--- src/rtl/inst_loader.sv ---
// rtl/inst_loader.sv - host byte-stream instruction loader and core run supervisor
module inst_loader #(
  parameter int          AW          = 10,
  parameter logic [15:0] RUN_TIMEOUT = 16'hFFFF
) (
  input  logic          CLK,
  input  logic          reset,
  input  logic          in_valid,
  input  logic [7:0]    in_data,
  output logic          in_ready,
  output logic          wr_en,
  output logic [AW-1:0] wr_addr,
  output logic [8:0]    wr_data,
  output logic          core_start,
  input  logic          core_halt,
  output logic          busy,
  output logic          done,
  output logic          overflow,
  output logic          timeout,
  output logic [15:0]   run_cycles
);

  typedef enum logic [2:0] {
    S_IDLE,
    S_LO,
    S_HI,
    S_START,
    S_RUN,
    S_DONE
  } state_t;

  localparam logic [AW-1:0] ADDR_MAX = '1;

  state_t        state_q, state_d;
  logic [7:0]    lo_q, lo_d;
  logic          wr_en_q, wr_en_d;
  logic [AW-1:0] addr_q, addr_d;
  logic [8:0]    data_q, data_d;
  logic          ovf_q, ovf_d;
  logic          tmo_q, tmo_d;
  logic [15:0]   cyc_q, cyc_d;
  logic          start_cnt_q, start_cnt_d;
  logic          accept;
  logic          run_first;
  logic          run_expire;

  assign in_ready = (state_q == S_IDLE) || (state_q == S_LO) || (state_q == S_HI);
  assign accept   = in_valid && in_ready;

  // The first RUN cycle is the one where the freshly cleared counter still reads zero.
  assign run_first  = (cyc_q == 16'd0);
  assign run_expire = (({1'b0, cyc_q} + 17'd1) >= {1'b0, RUN_TIMEOUT});

  // Next-state and datapath updates; every _d defaults to holding its register.
  always_comb begin
    state_d     = state_q;
    lo_d        = lo_q;
    wr_en_d     = 1'b0;
    addr_d      = addr_q;
    data_d      = data_q;
    ovf_d       = ovf_q;
    tmo_d       = tmo_q;
    cyc_d       = cyc_q;
    start_cnt_d = start_cnt_q;

    // Address advances the cycle after a write, but never wraps past the top word.
    if (wr_en_q && (addr_q != ADDR_MAX)) begin
      addr_d = addr_q + 1'b1;
    end

    case (state_q)
      S_IDLE: begin
        if (accept) begin
          lo_d    = in_data;
          addr_d  = '0;
          ovf_d   = 1'b0;
          tmo_d   = 1'b0;
          state_d = S_HI;
        end
      end
      S_LO: begin
        if (accept) begin
          lo_d    = in_data;
          state_d = S_HI;
        end
      end
      S_HI: begin
        if (accept) begin
          wr_en_d = 1'b1;
          data_d  = {in_data[0], lo_q};
          if (in_data[7]) begin
            start_cnt_d = 1'b0;
            state_d     = S_START;
          end else if (addr_q == ADDR_MAX) begin
            ovf_d       = 1'b1;
            start_cnt_d = 1'b0;
            state_d     = S_START;
          end else begin
            state_d = S_LO;
          end
        end
      end
      S_START: begin
        if (start_cnt_q) begin
          cyc_d   = 16'd0;
          state_d = S_RUN;
        end else begin
          start_cnt_d = 1'b1;
        end
      end
      S_RUN: begin
        cyc_d = (cyc_q == 16'hFFFF) ? cyc_q : cyc_q + 16'd1;
        if (core_halt && !run_first) begin
          state_d = S_DONE;
        end else if (run_expire) begin
          tmo_d   = 1'b1;
          state_d = S_DONE;
        end
      end
      S_DONE: begin
        if (in_valid && (in_data == 8'hA5)) begin
          state_d = S_IDLE;
        end
      end
      default: begin
        state_d = S_IDLE;
      end
    endcase
  end

  // State register with synchronous reset; a partial word is simply forgotten.
  always_ff @(posedge CLK) begin
    if (reset) begin
      state_q     <= S_IDLE;
      lo_q        <= 8'd0;
      wr_en_q     <= 1'b0;
      addr_q      <= '0;
      data_q      <= 9'd0;
      ovf_q       <= 1'b0;
      tmo_q       <= 1'b0;
      cyc_q       <= 16'd0;
      start_cnt_q <= 1'b0;
    end else begin
      state_q     <= state_d;
      lo_q        <= lo_d;
      wr_en_q     <= wr_en_d;
      addr_q      <= addr_d;
      data_q      <= data_d;
      ovf_q       <= ovf_d;
      tmo_q       <= tmo_d;
      cyc_q       <= cyc_d;
      start_cnt_q <= start_cnt_d;
    end
  end

  // A strobe already registered when reset arrives must not reach the RAM.
  assign wr_en      = wr_en_q && !reset;
  assign wr_addr    = addr_q;
  assign wr_data    = data_q;
  assign core_start = (state_q != S_RUN);
  assign busy       = (state_q != S_IDLE) && (state_q != S_DONE);
  assign done       = (state_q == S_DONE);
  assign overflow   = ovf_q;
  assign timeout    = tmo_q;
  assign run_cycles = cyc_q;

endmodule

--- config.mk ---
export PLATFORM = ihp-sg13g2
export DESIGN_NAME = inst_loader
export DESIGN_NICKNAME = d
export VERILOG_FILES = /design/src/rtl/inst_loader.sv
export SDC_FILE = /design/constraint.sdc
export NUM_CORES = 1
export LEC_CHECK = 0
export CORE_MARGIN = 17
export CORE_UTILIZATION = 30
export CTS_CLUSTER_SIZE = 4
export DETAILED_ROUTE_END_ITERATION = 10
export DONT_BUFFER_PORTS = 1
export GPL_TIMING_DRIVEN = 0
export PLACE_DENSITY = 0.52
export SYNTH_ARGS = -nofsm -noshare
export SYNTH_HDL_FRONTEND = slang
export SYNTH_SLANG_ARGS = --single-unit
--- constraint.sdc ---
create_clock -name CLK -period 1.3 [get_ports CLK]
set_input_delay 0.26 -clock CLK [delete_from_list [all_inputs] [get_ports CLK]]
set_output_delay 0.26 -clock CLK [all_outputs]
set_load 0.005 [all_outputs]
* Yosys cells after proc, flatten, opt, wreduce, memory -nomap -nowiden
Index checks and enable logic that the tools add are counted.
Storage, ports and cells: word-level logic and storage cells 91, flip-flop bits (word level) 50, output and inout bits 42, bits of input ports 12
Cells by class: bitwise operators 1, equal/unequal tests 23, add/subtract/negate cells 3, magnitude comparators 1, reductions and logical operators 26, multiplexer cells 28
Operator list (count):
- $mux 16 | 2
- $pmux 16 s2 | 1
- $mux 10 | 3
- $mux 3 | 6
- $add 16x1->17 const B | 1
- $ge 17x16->1 const B | 1
- $add 16x1->16 const B | 1
- $eq 16x16->1 const B | 1
- $logic_not 16->1 | 1
- $pmux 3 s5 | 1
- $ne 2x2->1 const B | 7
- $add 10x1->10 const B | 1
- $eq 10x10->1 const B | 1
- $mux 1 | 10
- $ne 10x10->1 const B | 1
- $reduce_and 5->1 | 2
- $ne 3x3->1 const B | 3
- $eq 8x8->1 const B | 1
- $reduce_bool 2->1 | 4
- $eq 3x2->1 const B | 2
- $eq 3x3->1 const B | 2
- $logic_and 1x1->1 | 6
- $ne 2x1->1 const B | 3
- $pmux 1 s2 | 3
- other kinds (12) | 18

* Longest topological paths before layout
Gate-level depths: netlist of run 1.
depth in word-level cells 6, depth in mapped cells 8, mapped depth without buffers 6

* Worst setup path before layout of run 1
OpenSTA, ideal clock, no wires.
path type register to register, from register state_q[2], to register cyc_q[10] (netlist: run_cycles[10]), data arrival time 0.992 ns, path slack 0.169 ns, library setup time 0.139 ns, data required time 1.161 ns, path buffers 2, period minus slack after synthesis 1.131 ns, cell stages (with the launch flop) 7, path through dfrbpq_1 buf_16 nor2b_2 nor2b_2 buf_4 nand4_1 a221oi_1
On the way: longest elaborated chain between the ends 3, elaborated cells on any way between the ends 7, classes of those cells eq/ne: 4; mux: 1; reduce/logical: 2
RTL lines:
- start, declared | RTL line 34 | state_t state_q, state_d;
- start signal, assigned | RTL line 144 | state_q <= state_d;
- $eq 3x3->1 / $eq 3x2->1 (equally long branches) | RTL line 71 | case (state_q)
- $ne 2x2->1 (no source line) / $reduce_bool 2->1 (equally long branches)
- $reduce_and 3->1 (no source line)
- end signal, assigned | RTL line 151 | cyc_q <= cyc_d;
- end, declared | RTL line 41 | logic [15:0] cyc_q, cyc_d;
Several ways; a longest one is shown, not always the timed one. A chain may end at the register's enable or synchronous reset.

* Final worst setup path of run 1
from register state_q[2], to output port core_start
On the way: longest elaborated chain between the ends 1
RTL lines:
- $ne 3x3->1 | RTL line 160 | assign core_start = (state_q != S_RUN);
- end, declared | RTL line 14 | output logic core_start,
Every way passes these cells.

==> flow_summary_export.csv, run 1 <==
group,metric,value,unit
clock_tree,insertion_delay,0.23,ns
power,ir_worst_vdd,0.002264,V
critical_path,cp_slowest_stage_delay,0.22,ns
clock_tree,clk_pin_slew,0.05,ns
layout,multi_input_area,2310,um^2
synth,yosys.area.top_type,"dfrbpq_1",
layout,diodes,0,
detailed_routing,post_drt_wl_per_cell,26.09,um
global_route,grt_pass1_wl,16620,um
power,p_int,0.002442,W
global_route,grt.busiest_layer,"Metal2",
floorplan,io_pins,54,
detailed_routing,drcViolationCount,0,
global_route,grt.total_usage,0.05653,
critical_path,crit_path_start_kind,"register",
global_route,use_metal2,0.1378,
synth,yosysUniqueCellTypes,35,
clock_tree,cts.sinks,50,
floorplan,die_height,163.2,um
hold_path,hp-class,"input port to register",
critical_path,crit_arrival,0.99,ns
power,switching_share,0.1676,
global_route,grt_start_max_net_pins,9,
power,clkPwrFrac,0.218,
critical_path,crit_chain,"buf_16, nor2b_2, nor2b_2, inv_4, buf_8, buf_16",
critical_path,critical-path-top-delay-family,"buffers and inverters",
floorplan,die_area,26650,um^2
critical_path,crit_type,"register to output pin",
synth,synth-seq-cells,50,
layout,stdcell_count,417,
layout,area_growth,17.52,%
clock_tree,h-tree-depth,3,
place,io_buffers,0,
synth,synth_top_flop_cell,"dfrbpq_1",
place,gp_congestion,0.4806,
critical_path,crit_path_max_fanout,8,
synth,ys_top_cells_by_count,"52 x nand2_1, 50 x dfrbpq_1, 37 x a21oi_1, 28 x nor2_1, 15 x nand3_1",
place,placed_cells,380,
floorplan,start_util,0.3123,
synth,yosysWarnings,1,
clock_tree,cts_buffer_depth,2,
clock_tree,cts_tree,"built",
timing,slew_headroom,0.8096,
synth,synth_area_per_cell,15.76,um^2
detailed_routing,finalWirelength,10880,um
synth,netlist_area,5011,um^2
timing,period_share,0.9647,
global_route,grt_overflow_total,0,
timing,worst_slew_pin_slew,0.4773,ns
outcome,status,"finished clean",
power,p_sw,0.0004918,W
global_route,grt.metal3_usage,0.09051,
detailed_routing,drt_pass1_iterations,4,
timing,fin_worst_skew,0.005885,ns
layout,layout-drive-gt1-share,0.1079,
synth,postSynthCellCount,318,
detailed_routing,first_iter_violations,194,
layout,fillers,1063,
power,seqPwrFrac,0.729,
detailed_routing,vias,2424,
global_route,metal4_usage,0.003265,
clock_tree,clock-root-buffer,"buf_4",
floorplan,core-area,16050,um^2
layout,seq_area,2466,um^2
clock_tree,cts_made_buffers,9,
layout,finish.instance_area,5890,um^2
timing,rsz0062_at_grt,"true",
global_route,antenna_found_initial,0,
place,place_hpwl,8070,um
timing,fmax,0.7974,GHz
timing,fin_crit,1.254,ns
timing,hold_viol,0,
floorplan,die-width,163.2,um
synth,ys_seq_area_frac,0.4888,
synth,synth_top_area_frac,0.4888,
detailed_routing,drtAntennaViolNets,0,
critical_path,crit_buf_inv,4,
power,powerDensity,498.3,nW/um^2
floorplan,taps,0,
run,max_cap_viol_count,0,
place,post_dp_cell_area,5461,um^2
timing,setup_viol,0,
power,p_comb_frac,0.054,
global_route,grt_pass1_vias,2450,
layout,num-nets-final,425,
detailed_routing,vias_per_cell,5.813,
critical_path,end_kind,"output pin",
floorplan,rows,33,
timing,maxSlewViolCount,0,
power,p_leak,648.3,nW
timing,drv_fanout,0,
critical_path,critPathRequiredTime,1.04,ns
critical_path,cp_slowest_cell,"dfrbpq_2",
synth,synth_area_leaders,"dfrbpq_1 49%, nand2_1 7.5%, a21oi_1 6.7%, nor2_1 4.1%, nand3_1 2.7%",
synth,synth_most_common_cell,"nand2_1",
state kept, by name, indices dropped and copies added, names as in the netlist:
name,flops
lo_q,8
overflow,1
run_cycles,16
start_cnt_q,1
state_q,3
timeout,1
wr_addr,10
wr_data,9
wr_en_q,1
power groups by stage:
stage,clock network (W),logic (W),registers [W]
after floorplan,0,0.000105,0.00216
after global placement,0,0.000138,0.00217
after detailed placement,0,0.000149,0.00217
after CTS,0.000673,0.000154,0.00213
after global routing,0.000734,0.000182,0.00214
final,0.000638,0.000158,0.00214
placed cells by master, fill, tap and decap left out, types with 7 or more instances in the layout:
| cell type | Yosys | layout |
|---|---|---|
| nand3_1 | 15 | 15 |
| nor2_1 | 28 | 27 |
| o21ai_1 | 9 | 9 |
| nor4_1 | 8 | 8 |
| nand2_1 | 52 | 52 |
| dfrbpq_2 | 0 | 9 |
| buf_1 | 13 | 35 |
| dfrbpq_1 | 50 | 41 |
| buf_4 | 1 | 14 |
| nand4_1 | 12 | 12 |
| inv_1 | 11 | 15 |
| buf_2 | 0 | 8 |
| a21oi_1 | 37 | 37 |
| and2_1 | 12 | 12 |
| nand2b_1 | 7 | 7 |
| tiehi | 1 | 50 |
path summary, 6_finish.rpt:
path / start / to / slack (ns) / depth (start not counted)
setup reg to reg: state_q[2] / run_cycles[3] / 0.05 / 9
hold reg to reg: lo_q[6] / wr_data[6] / 0.30 / 2
setup / recovery: state_q[2] / core_start / 0.05 / 6
hold / removal: in_data[1] / lo_q[1] / 0.13 / 2
repair_timing:
item                                    4_1_cts  5_1_grt
resized for setup                            19       13
pin swaps                                     3        9
setup buffers                                11       12
endpoints found under the setup margin       38       38
hold buffers                                  0        0
routing by layer:
| metal | wire length, um | part of all wire |
|---|---|---|
| Metal2 | 5549 | 0.51 |
| Metal3 | 4973 | 0.46 |
| Metal4 | 357 | 0.033 |
| Metal5 | 0 | 0 |
through the flow:
stage / setup slack (ns) / hold slack, ns / util / setup TNS [ns] / power (W)
floorplan: 0.1693 / 0.2693 / - / 0 / 0.002266
finish: 0.04594 / 0.1262 / 0.3670 / 0 / 0.002935
global placement: -0.08281 / 0.2819 / 0.3345 / -0.2548 / 0.002305
CTS: -0.04281 / 0.1088 / 0.3617 / -0.1010 / 0.002962
global route: -0.04530 / 0.09466 / 0.3670 / -0.1936 / 0.003053
detailed placement: -0.3725 / 0.2895 / 0.3403 / -6.380 / 0.002316
logic make-up (layout without fill, tap and decap cells):
family,count (synthesis),after routing,synth area share
AND/OR/NAND/NOR,165,165,0.2965
AO/OA/AOI/OAI,60,60,0.1187
flip-flops,50,50,0.4888
buffers and inverters,28,78,0.04960
XOR/XNOR,8,8,0.02317
multiplexers,6,6,0.02172
other,1,50,0.001448
final cells by class:
cell class	count	share of cell area
buffer	15	0.02280
clock buffer	9	0.02218
clock inverter	6	0.005545
inverter	12	0.01263
multi-input combinational	239	0.3922
sequential	50	0.4187
tie	50	0.06161
timing repair buffer	36	0.06439
Note: power is estimated with default switching activity, not from simulation.
==> run 2: changes to the inputs <==
--- a/config.mk
+++ b/config.mk
@@ -5,13 +5,14 @@
 export SDC_FILE = /design/constraint.sdc
 export NUM_CORES = 1
 export LEC_CHECK = 0
+export ABC_AREA = 1
 export CORE_MARGIN = 17
 export CORE_UTILIZATION = 30
 export CTS_CLUSTER_SIZE = 4
 export DETAILED_ROUTE_END_ITERATION = 10
 export DONT_BUFFER_PORTS = 1
 export GPL_TIMING_DRIVEN = 0
-export PLACE_DENSITY = 0.52
+export PLACE_DENSITY = 0.53
 export SYNTH_ARGS = -nofsm -noshare
 export SYNTH_HDL_FRONTEND = slang
 export SYNTH_SLANG_ARGS = --single-unit
==> flow_summary_export.csv, run 2 <==
group,metric,value,unit
detailed_routing,drcViolationCount,0,
global_route,use_metal2,0.1490,
detailed_routing,vias,2393,
place,gp_congestion,0.4730,
critical_path,crit_arrival,1.73,ns
synth,synth_most_common_cell,"dfrbpq_1",
layout,num-nets-final,438,
synth,yosysWarnings,1,
global_route,grt_overflow_total,0,
clock_tree,clk_pin_slew,0.05,ns
floorplan,taps,0,
place,place_hpwl,7344,um
timing,drv_fanout,0,
global_route,metal4_usage,0,
clock_tree,insertion_delay,0.23,ns
floorplan,start_util,0.3115,
detailed_routing,post_drt_wl_per_cell,23.27,um
timing,whs,0.1659,ns
layout,largest_reg_flops,16,
timing,period_share,1.247,
global_route,grt_pass1_wl,15990,um
hold_path,hp-class,"input port to register",
global_route,grt_start_max_net_pins,9,
synth,ys_seq_area_frac,0.5208,
timing,fmax,0.6170,GHz
global_route,grt_pass1_vias,2426,
clock_tree,cts_buffer_depth,2,
detailed_routing,first_iter_violations,129,
power,p_leak,597.5,nW
synth,synth_top_flop_cell,"dfrbpq_1",
floorplan,rows,32,
critical_path,crit_path_max_fanout,5,
global_route,grt.total_usage,0.05620,
place,io_buffers,0,
layout,diodes,0,
detailed_routing,finalWirelength,10010,um
synth,netlist_area,4703,um^2
global_route,antenna_found_initial,0,
layout,area_growth,23.65,%
power,powerDensity,741.9,nW/um^2
synth,synth-seq-cells,50,
synth,synth_top_area_frac,0.5208,
critical_path,end_kind,"register",
critical_path,rrSetupSlack,-0.32,ns
floorplan,die_area,25350,um^2
floorplan,core-area,15100,um^2
critical_path,crit_path_start_kind,"register",
clock_tree,clock-root-buffer,"buf_4",
timing,worst_slew_pin_slew,0.2664,ns
synth,postSynthCellCount,323,
clock_tree,cts_made_buffers,9,
synth,yosys.area.top_type,"dfrbpq_1",
detailed_routing,vias_per_cell,5.565,
floorplan,io_pins,54,
timing,fin_crit,1.621,ns
clock_tree,h-tree-depth,3,
global_route,grt.busiest_layer,"Metal2",
timing,setup_viol,20,
timing,maxSlewViolCount,0,
clock_tree,cts.sinks,50,
layout,layout_common_cells,"50 x tiehi, 47 x inv_1, 41 x dfrbpq_1",
power,ir_worst_vdd,0.01348,V
timing,slew_headroom,0.8938,
layout,fillers,983,
detailed_routing,drtAntennaViolNets,0,
global_route,grt.metal3_usage,0.08379,
synth,yosysUniqueCellTypes,26,
synth,synth_area_leaders,"dfrbpq_1 52%, a21oi_1 7.7%, nand2_1 6.2%, nor2_1 6.2%, inv_1 5.0%",
synth,ys_top_cells_by_count,"50 x dfrbpq_1, 43 x inv_1, 40 x a21oi_1, 40 x nand2_1, 40 x nor2_1",
floorplan,die-width,159.2,um
layout,seq_area,2466,um^2
detailed_routing,drt_pass1_iterations,4,
timing,fin_worst_skew,0.004910,ns
timing,rsz0062_at_grt,"true",
layout,multi_input_area,2065,um^2
layout,mostFrequentLayoutCell,"tiehi",
layout,layout-drive-gt1-share,0.1767,
critical_path,crit_type,"register to register",
outcome,status,"finished, violations left",
run,max_cap_viol_count,0,
outcome,violations,"negative setup slack",
critical_path,critPathRequiredTime,1.41,ns
synth,synth_area_per_cell,14.56,um^2
clock_tree,cts_tree,"built",
power,finalPower,0.004314,W
timing,finalWorstSetupSlack,-0.3208,ns
timing,hold_viol,0,
floorplan,die_height,159.2,um
==> run 2: through the flow <==
stage	area (um^2)	util	instances	TNS [ns]	setup WS, ns
5_1_grt	5815	0.3852	430	-8.002	-0.4522
6_report	5815	0.3852	430	-4.824	-0.3208
4_1_cts	5690	0.3769	433	-5.054	-0.2748
3_3_place_gp	5066	0.3356	372	-7.400	-0.4388
2_1_floorplan	5066	-	372	-1.698	-0.1265
3_5_place_dp	5138	0.3404	382	-9.758	-0.6639
==> run 2: cell type report <==
class,instances,area share
clock inverters,6,0.005616
repair buffers,43,0.07114
inverters,43,0.04275
plain buffers,10,0.01654
multi-input cells,219,0.3551
clock buffers,9,0.02246
flip-flops and latches,50,0.4240
tie cells,50,0.06240
==> run 2: critical path, cell delays in order (launching register included) <==
cell and delay, ns:
dfrbpq_2 0.23, nand2_2 0.08, nor2_2 0.08, nand4_1 0.19
buf_2 0.14, buf_1 0.08, nand2_2 0.04, nand4_1 0.11
nor2_1 0.10, nand2_2 0.08, nand3_1 0.06, buf_4 0.11
nand2_2 0.06, nand2_1 0.06, nor2b_1 0.10
==> run 2: cell families after synthesis <==
| logic type | after synthesis | share of synthesized area |
|---|---|---|
| AO/OA/AOI/OAI | 67 | 0.1304 |
| XOR/XNOR | 3 | 0.009259 |
| buffers and inverters | 53 | 0.07022 |
| flip-flops | 50 | 0.5208 |
| other | 1 | 0.001543 |
| AND/OR/NAND/NOR | 149 | 0.2678 |
==> run 2: final timing paths <==
path                      start          to  cells past startpoint
setup / recovery  run_cycles[1]  state_q[1]                     14
hold / removal       in_data[3]     lo_q[3]                      2
setup reg to reg  run_cycles[1]  state_q[1]                     14
hold reg to reg         lo_q[3]     lo_q[3]                      2
==> run 2: power by group <==
part | internal (W) | switching, W | total [W]
Clock | 0.000269 | 0.000346 | 0.000616
Sequential | 0.00235 | 0.000105 | 0.00246
Combinational | 0.000563 | 0.000679 | 0.00124
==> run 2: layer usage <==
layer / share of wire / routed length (um) / vias up
Metal1: - / - / 1268
Metal2: 0.55 / 5531 / 1058
Metal3: 0.42 / 4173 / 67
Metal4: 0.030 / 300 / 0
Metal5: 0 / 0 / -
==> run 2: timing repair <==
action | in CTS | in global routing
hold endpoints to repair | 0 | 0
hold buffers | 0 | 0
setup buffers | 40 | 6
endpoints found under the setup margin | 21 | 28
resized for setup | 23 | 36
pin swaps | 10 | 14
==> run 3: changes to the inputs <==
--- a/config.mk
+++ b/config.mk
@@ -8,7 +8,6 @@
 export ABC_AREA = 1
 export CORE_MARGIN = 17
 export CORE_UTILIZATION = 30
-export CTS_CLUSTER_SIZE = 4
 export DETAILED_ROUTE_END_ITERATION = 10
 export DONT_BUFFER_PORTS = 1
 export GPL_TIMING_DRIVEN = 0
==> constraint.sdc (replaced) <==
create_clock -name CLK -period 1.7 [get_ports CLK]
set_input_delay 0.34 -clock CLK [delete_from_list [all_inputs] [get_ports CLK]]
set_output_delay 0.34 -clock CLK [all_outputs]
set_load 0.005 [all_outputs]
==> flow_summary_export.csv, run 3 (same netlist as run 2, synthesis figures left out) <==
group,metric,value,unit
floorplan,taps,0,
layout,num-nets-final,426,
floorplan,die_area,25350,um^2
timing,finalSetupTns,0,ns
power,p_leak,598.4,nW
timing,finalWorstSetupSlack,0.08549,ns
critical_path,crit_path_max_fanout,6,
power,switching_share,0.2570,
power,p_sw,0.0008082,W
timing,fin_worst_skew,0.005542,ns
critical_path,crit_arrival,1.72,ns
layout,layout-drive-gt1-share,0.1124,
timing,period_share,0.9497,
clock_tree,cts_made_buffers,9,
clock_tree,cts.sinks,50,
power,p_int,0.002336,W
place,placed_cells,382,
critical_path,r2r-start,"run_cycles[0]",
timing,drv_fanout,0,
place,gp_congestion,0.4728,
hold_path,worstHoldPathCells,2,
timing,maxSlewViolCount,0,
global_route,grt_start_max_net_pins,9,
timing,worst_slew_pin_slew,0.2989,ns
critical_path,crit_path_start_kind,"register",
hold_path,hp-class,"input port to register",
layout,final_util,0.3715,
clock_tree,clk_pin_slew,0.05,ns
global_route,grt_pass1_vias,2346,
critical_path,crit_type,"register to register",
place,place_ws,-0.3303,ns
layout,mostFrequentLayoutCell,"tiehi",
run,max_cap_viol_count,0,
clock_tree,cts_tree,"built",
layout,layout_common_cells,"50 x tiehi, 48 x inv_1, 44 x dfrbpq_1",
detailed_routing,drt_pass1_iterations,4,
critical_path,end_kind,"register",
power,clkPwrFrac,0.150,
power,powerDensity,560.7,nW/um^2
layout,largest_reg_flops,16,
critical_path,r2r_cells,15,
power,finalPower,0.003144,W
detailed_routing,vias_per_cell,5.435,
detailed_routing,post_drt_wl_per_cell,22.83,um
global_route,antenna_found_initial,0,
clock_tree,insertion_delay,0.23,ns
global_route,grt_overflow_total,0,
timing,fmax,0.6194,GHz
timing,slew_headroom,0.8808,
timing,fin_crit,1.615,ns
power,seqPwrFrac,0.597,
detailed_routing,drtAntennaViolNets,0,
place,io_buffers,0,
global_route,grt.total_usage,0.05315,
clock_tree,h-tree-depth,3,
timing,rsz0062_at_grt,"true",
layout,area_growth,19.25,%
place,place_hpwl,7382,um
floorplan,die_height,159.2,um
detailed_routing,drcViolationCount,0,
floorplan,io_pins,54,
power,ir_worst_vdd,0.005247,V
timing,setup_viol,0,
clock_tree,postCtsHoldBufs,0,
layout,stdcell_count,418,
critical_path,startpoint,"run_cycles[0]",
timing,hold_viol,0,
layout,diodes,0,
global_route,grt_pass1_wl,15260,um
outcome,status,"finished clean",
clock_tree,cts_buffer_depth,2,
floorplan,die-width,159.2,um
clock_tree,clock-root-buffer,"buf_4",
critical_path,critPathRequiredTime,1.80,ns
detailed_routing,first_iter_violations,96,
floorplan,core-area,15100,um^2
floorplan,rows,32,
power,p_comb_frac,0.253,
floorplan,start_util,0.3115,
detailed_routing,vias,2272,
detailed_routing,finalWirelength,9544,um
hold_path,hp-start,"in_data[2]",
-- run 3: cell types whose count changed in the layout (fill, tap and decap cells not counted), sizes merged --
cell  delta
buf     -12
-- run 3: per-stage QoR --
step | hold slack, ns | instance area (um^2)
6_report | 0.2451 | 5608
3_5_place_dp | 0.2807 | 5131
2_1_floorplan | 0.2671 | 5059
3_3_place_gp | 0.2803 | 5059
4_1_cts | 0.2306 | 5380
5_1_grt | 0.2190 | 5608
-- run 3: path summary, 6_finish.rpt --
kind / end / slack (ns)
min: lo_q[2] / 0.25
max reg2reg: run_cycles[7] / 0.09
max: run_cycles[7] / 0.09
min reg2reg: lo_q[2] / 0.29
-- run 3: layout make-up --
class / count / area [um^2]
repair buffers: 31 / 281.2
multi-input cells: 219 / 1998
clock buffers: 9 / 130.6
plain buffers: 10 / 96.16
flip-flops and latches: 50 / 2460
clock inverters: 6 / 32.66
inverters: 43 / 246.8
tie cells: 50 / 362.9
fillers: 1028 / 9488
-- run 3: metal layers --
metal | GRT usage | wire length, um
Metal5 | 0 | 0
Metal3 | 0.08067 | 4092
Metal4 | 0 | 176
Metal2 | 0.1390 | 5275
-- run 3: power groups by stage --
stage / sequential [W] / combinational (W) / clock (W)
after floorplan: 0.00187 / 0.000484 / 0
after global placement: 0.00190 / 0.000622 / 0
after detailed placement: 0.00191 / 0.000652 / 0
after CTS: 0.00188 / 0.000671 / 0.000500
after global routing: 0.00190 / 0.000887 / 0.000551
final: 0.00188 / 0.000795 / 0.000473
-- run 3: what timing repair did --
| action | CTS | global route |
|---|---|---|
| pin swaps | 3 | 9 |
| setup endpoints to repair | 18 | 19 |
| gates resized for setup | 6 | 26 |
| setup buffers | 10 | 13 |
-- run 3: worst max-delay path, stage by stage, from the launching register on --
cell and delay (ns):
dfrbpq_2 0.24, nand2_2 0.08, nor2_2 0.07, buf_1 0.13, nand3_1 0.17, buf_1 0.11
buf_1 0.06, buf_1 0.06, buf_1 0.06, buf_1 0.06, buf_1 0.06, buf_1 0.07
buf_1 0.08, nor2_1 0.08, o21ai_1 0.08, a21oi_1 0.08
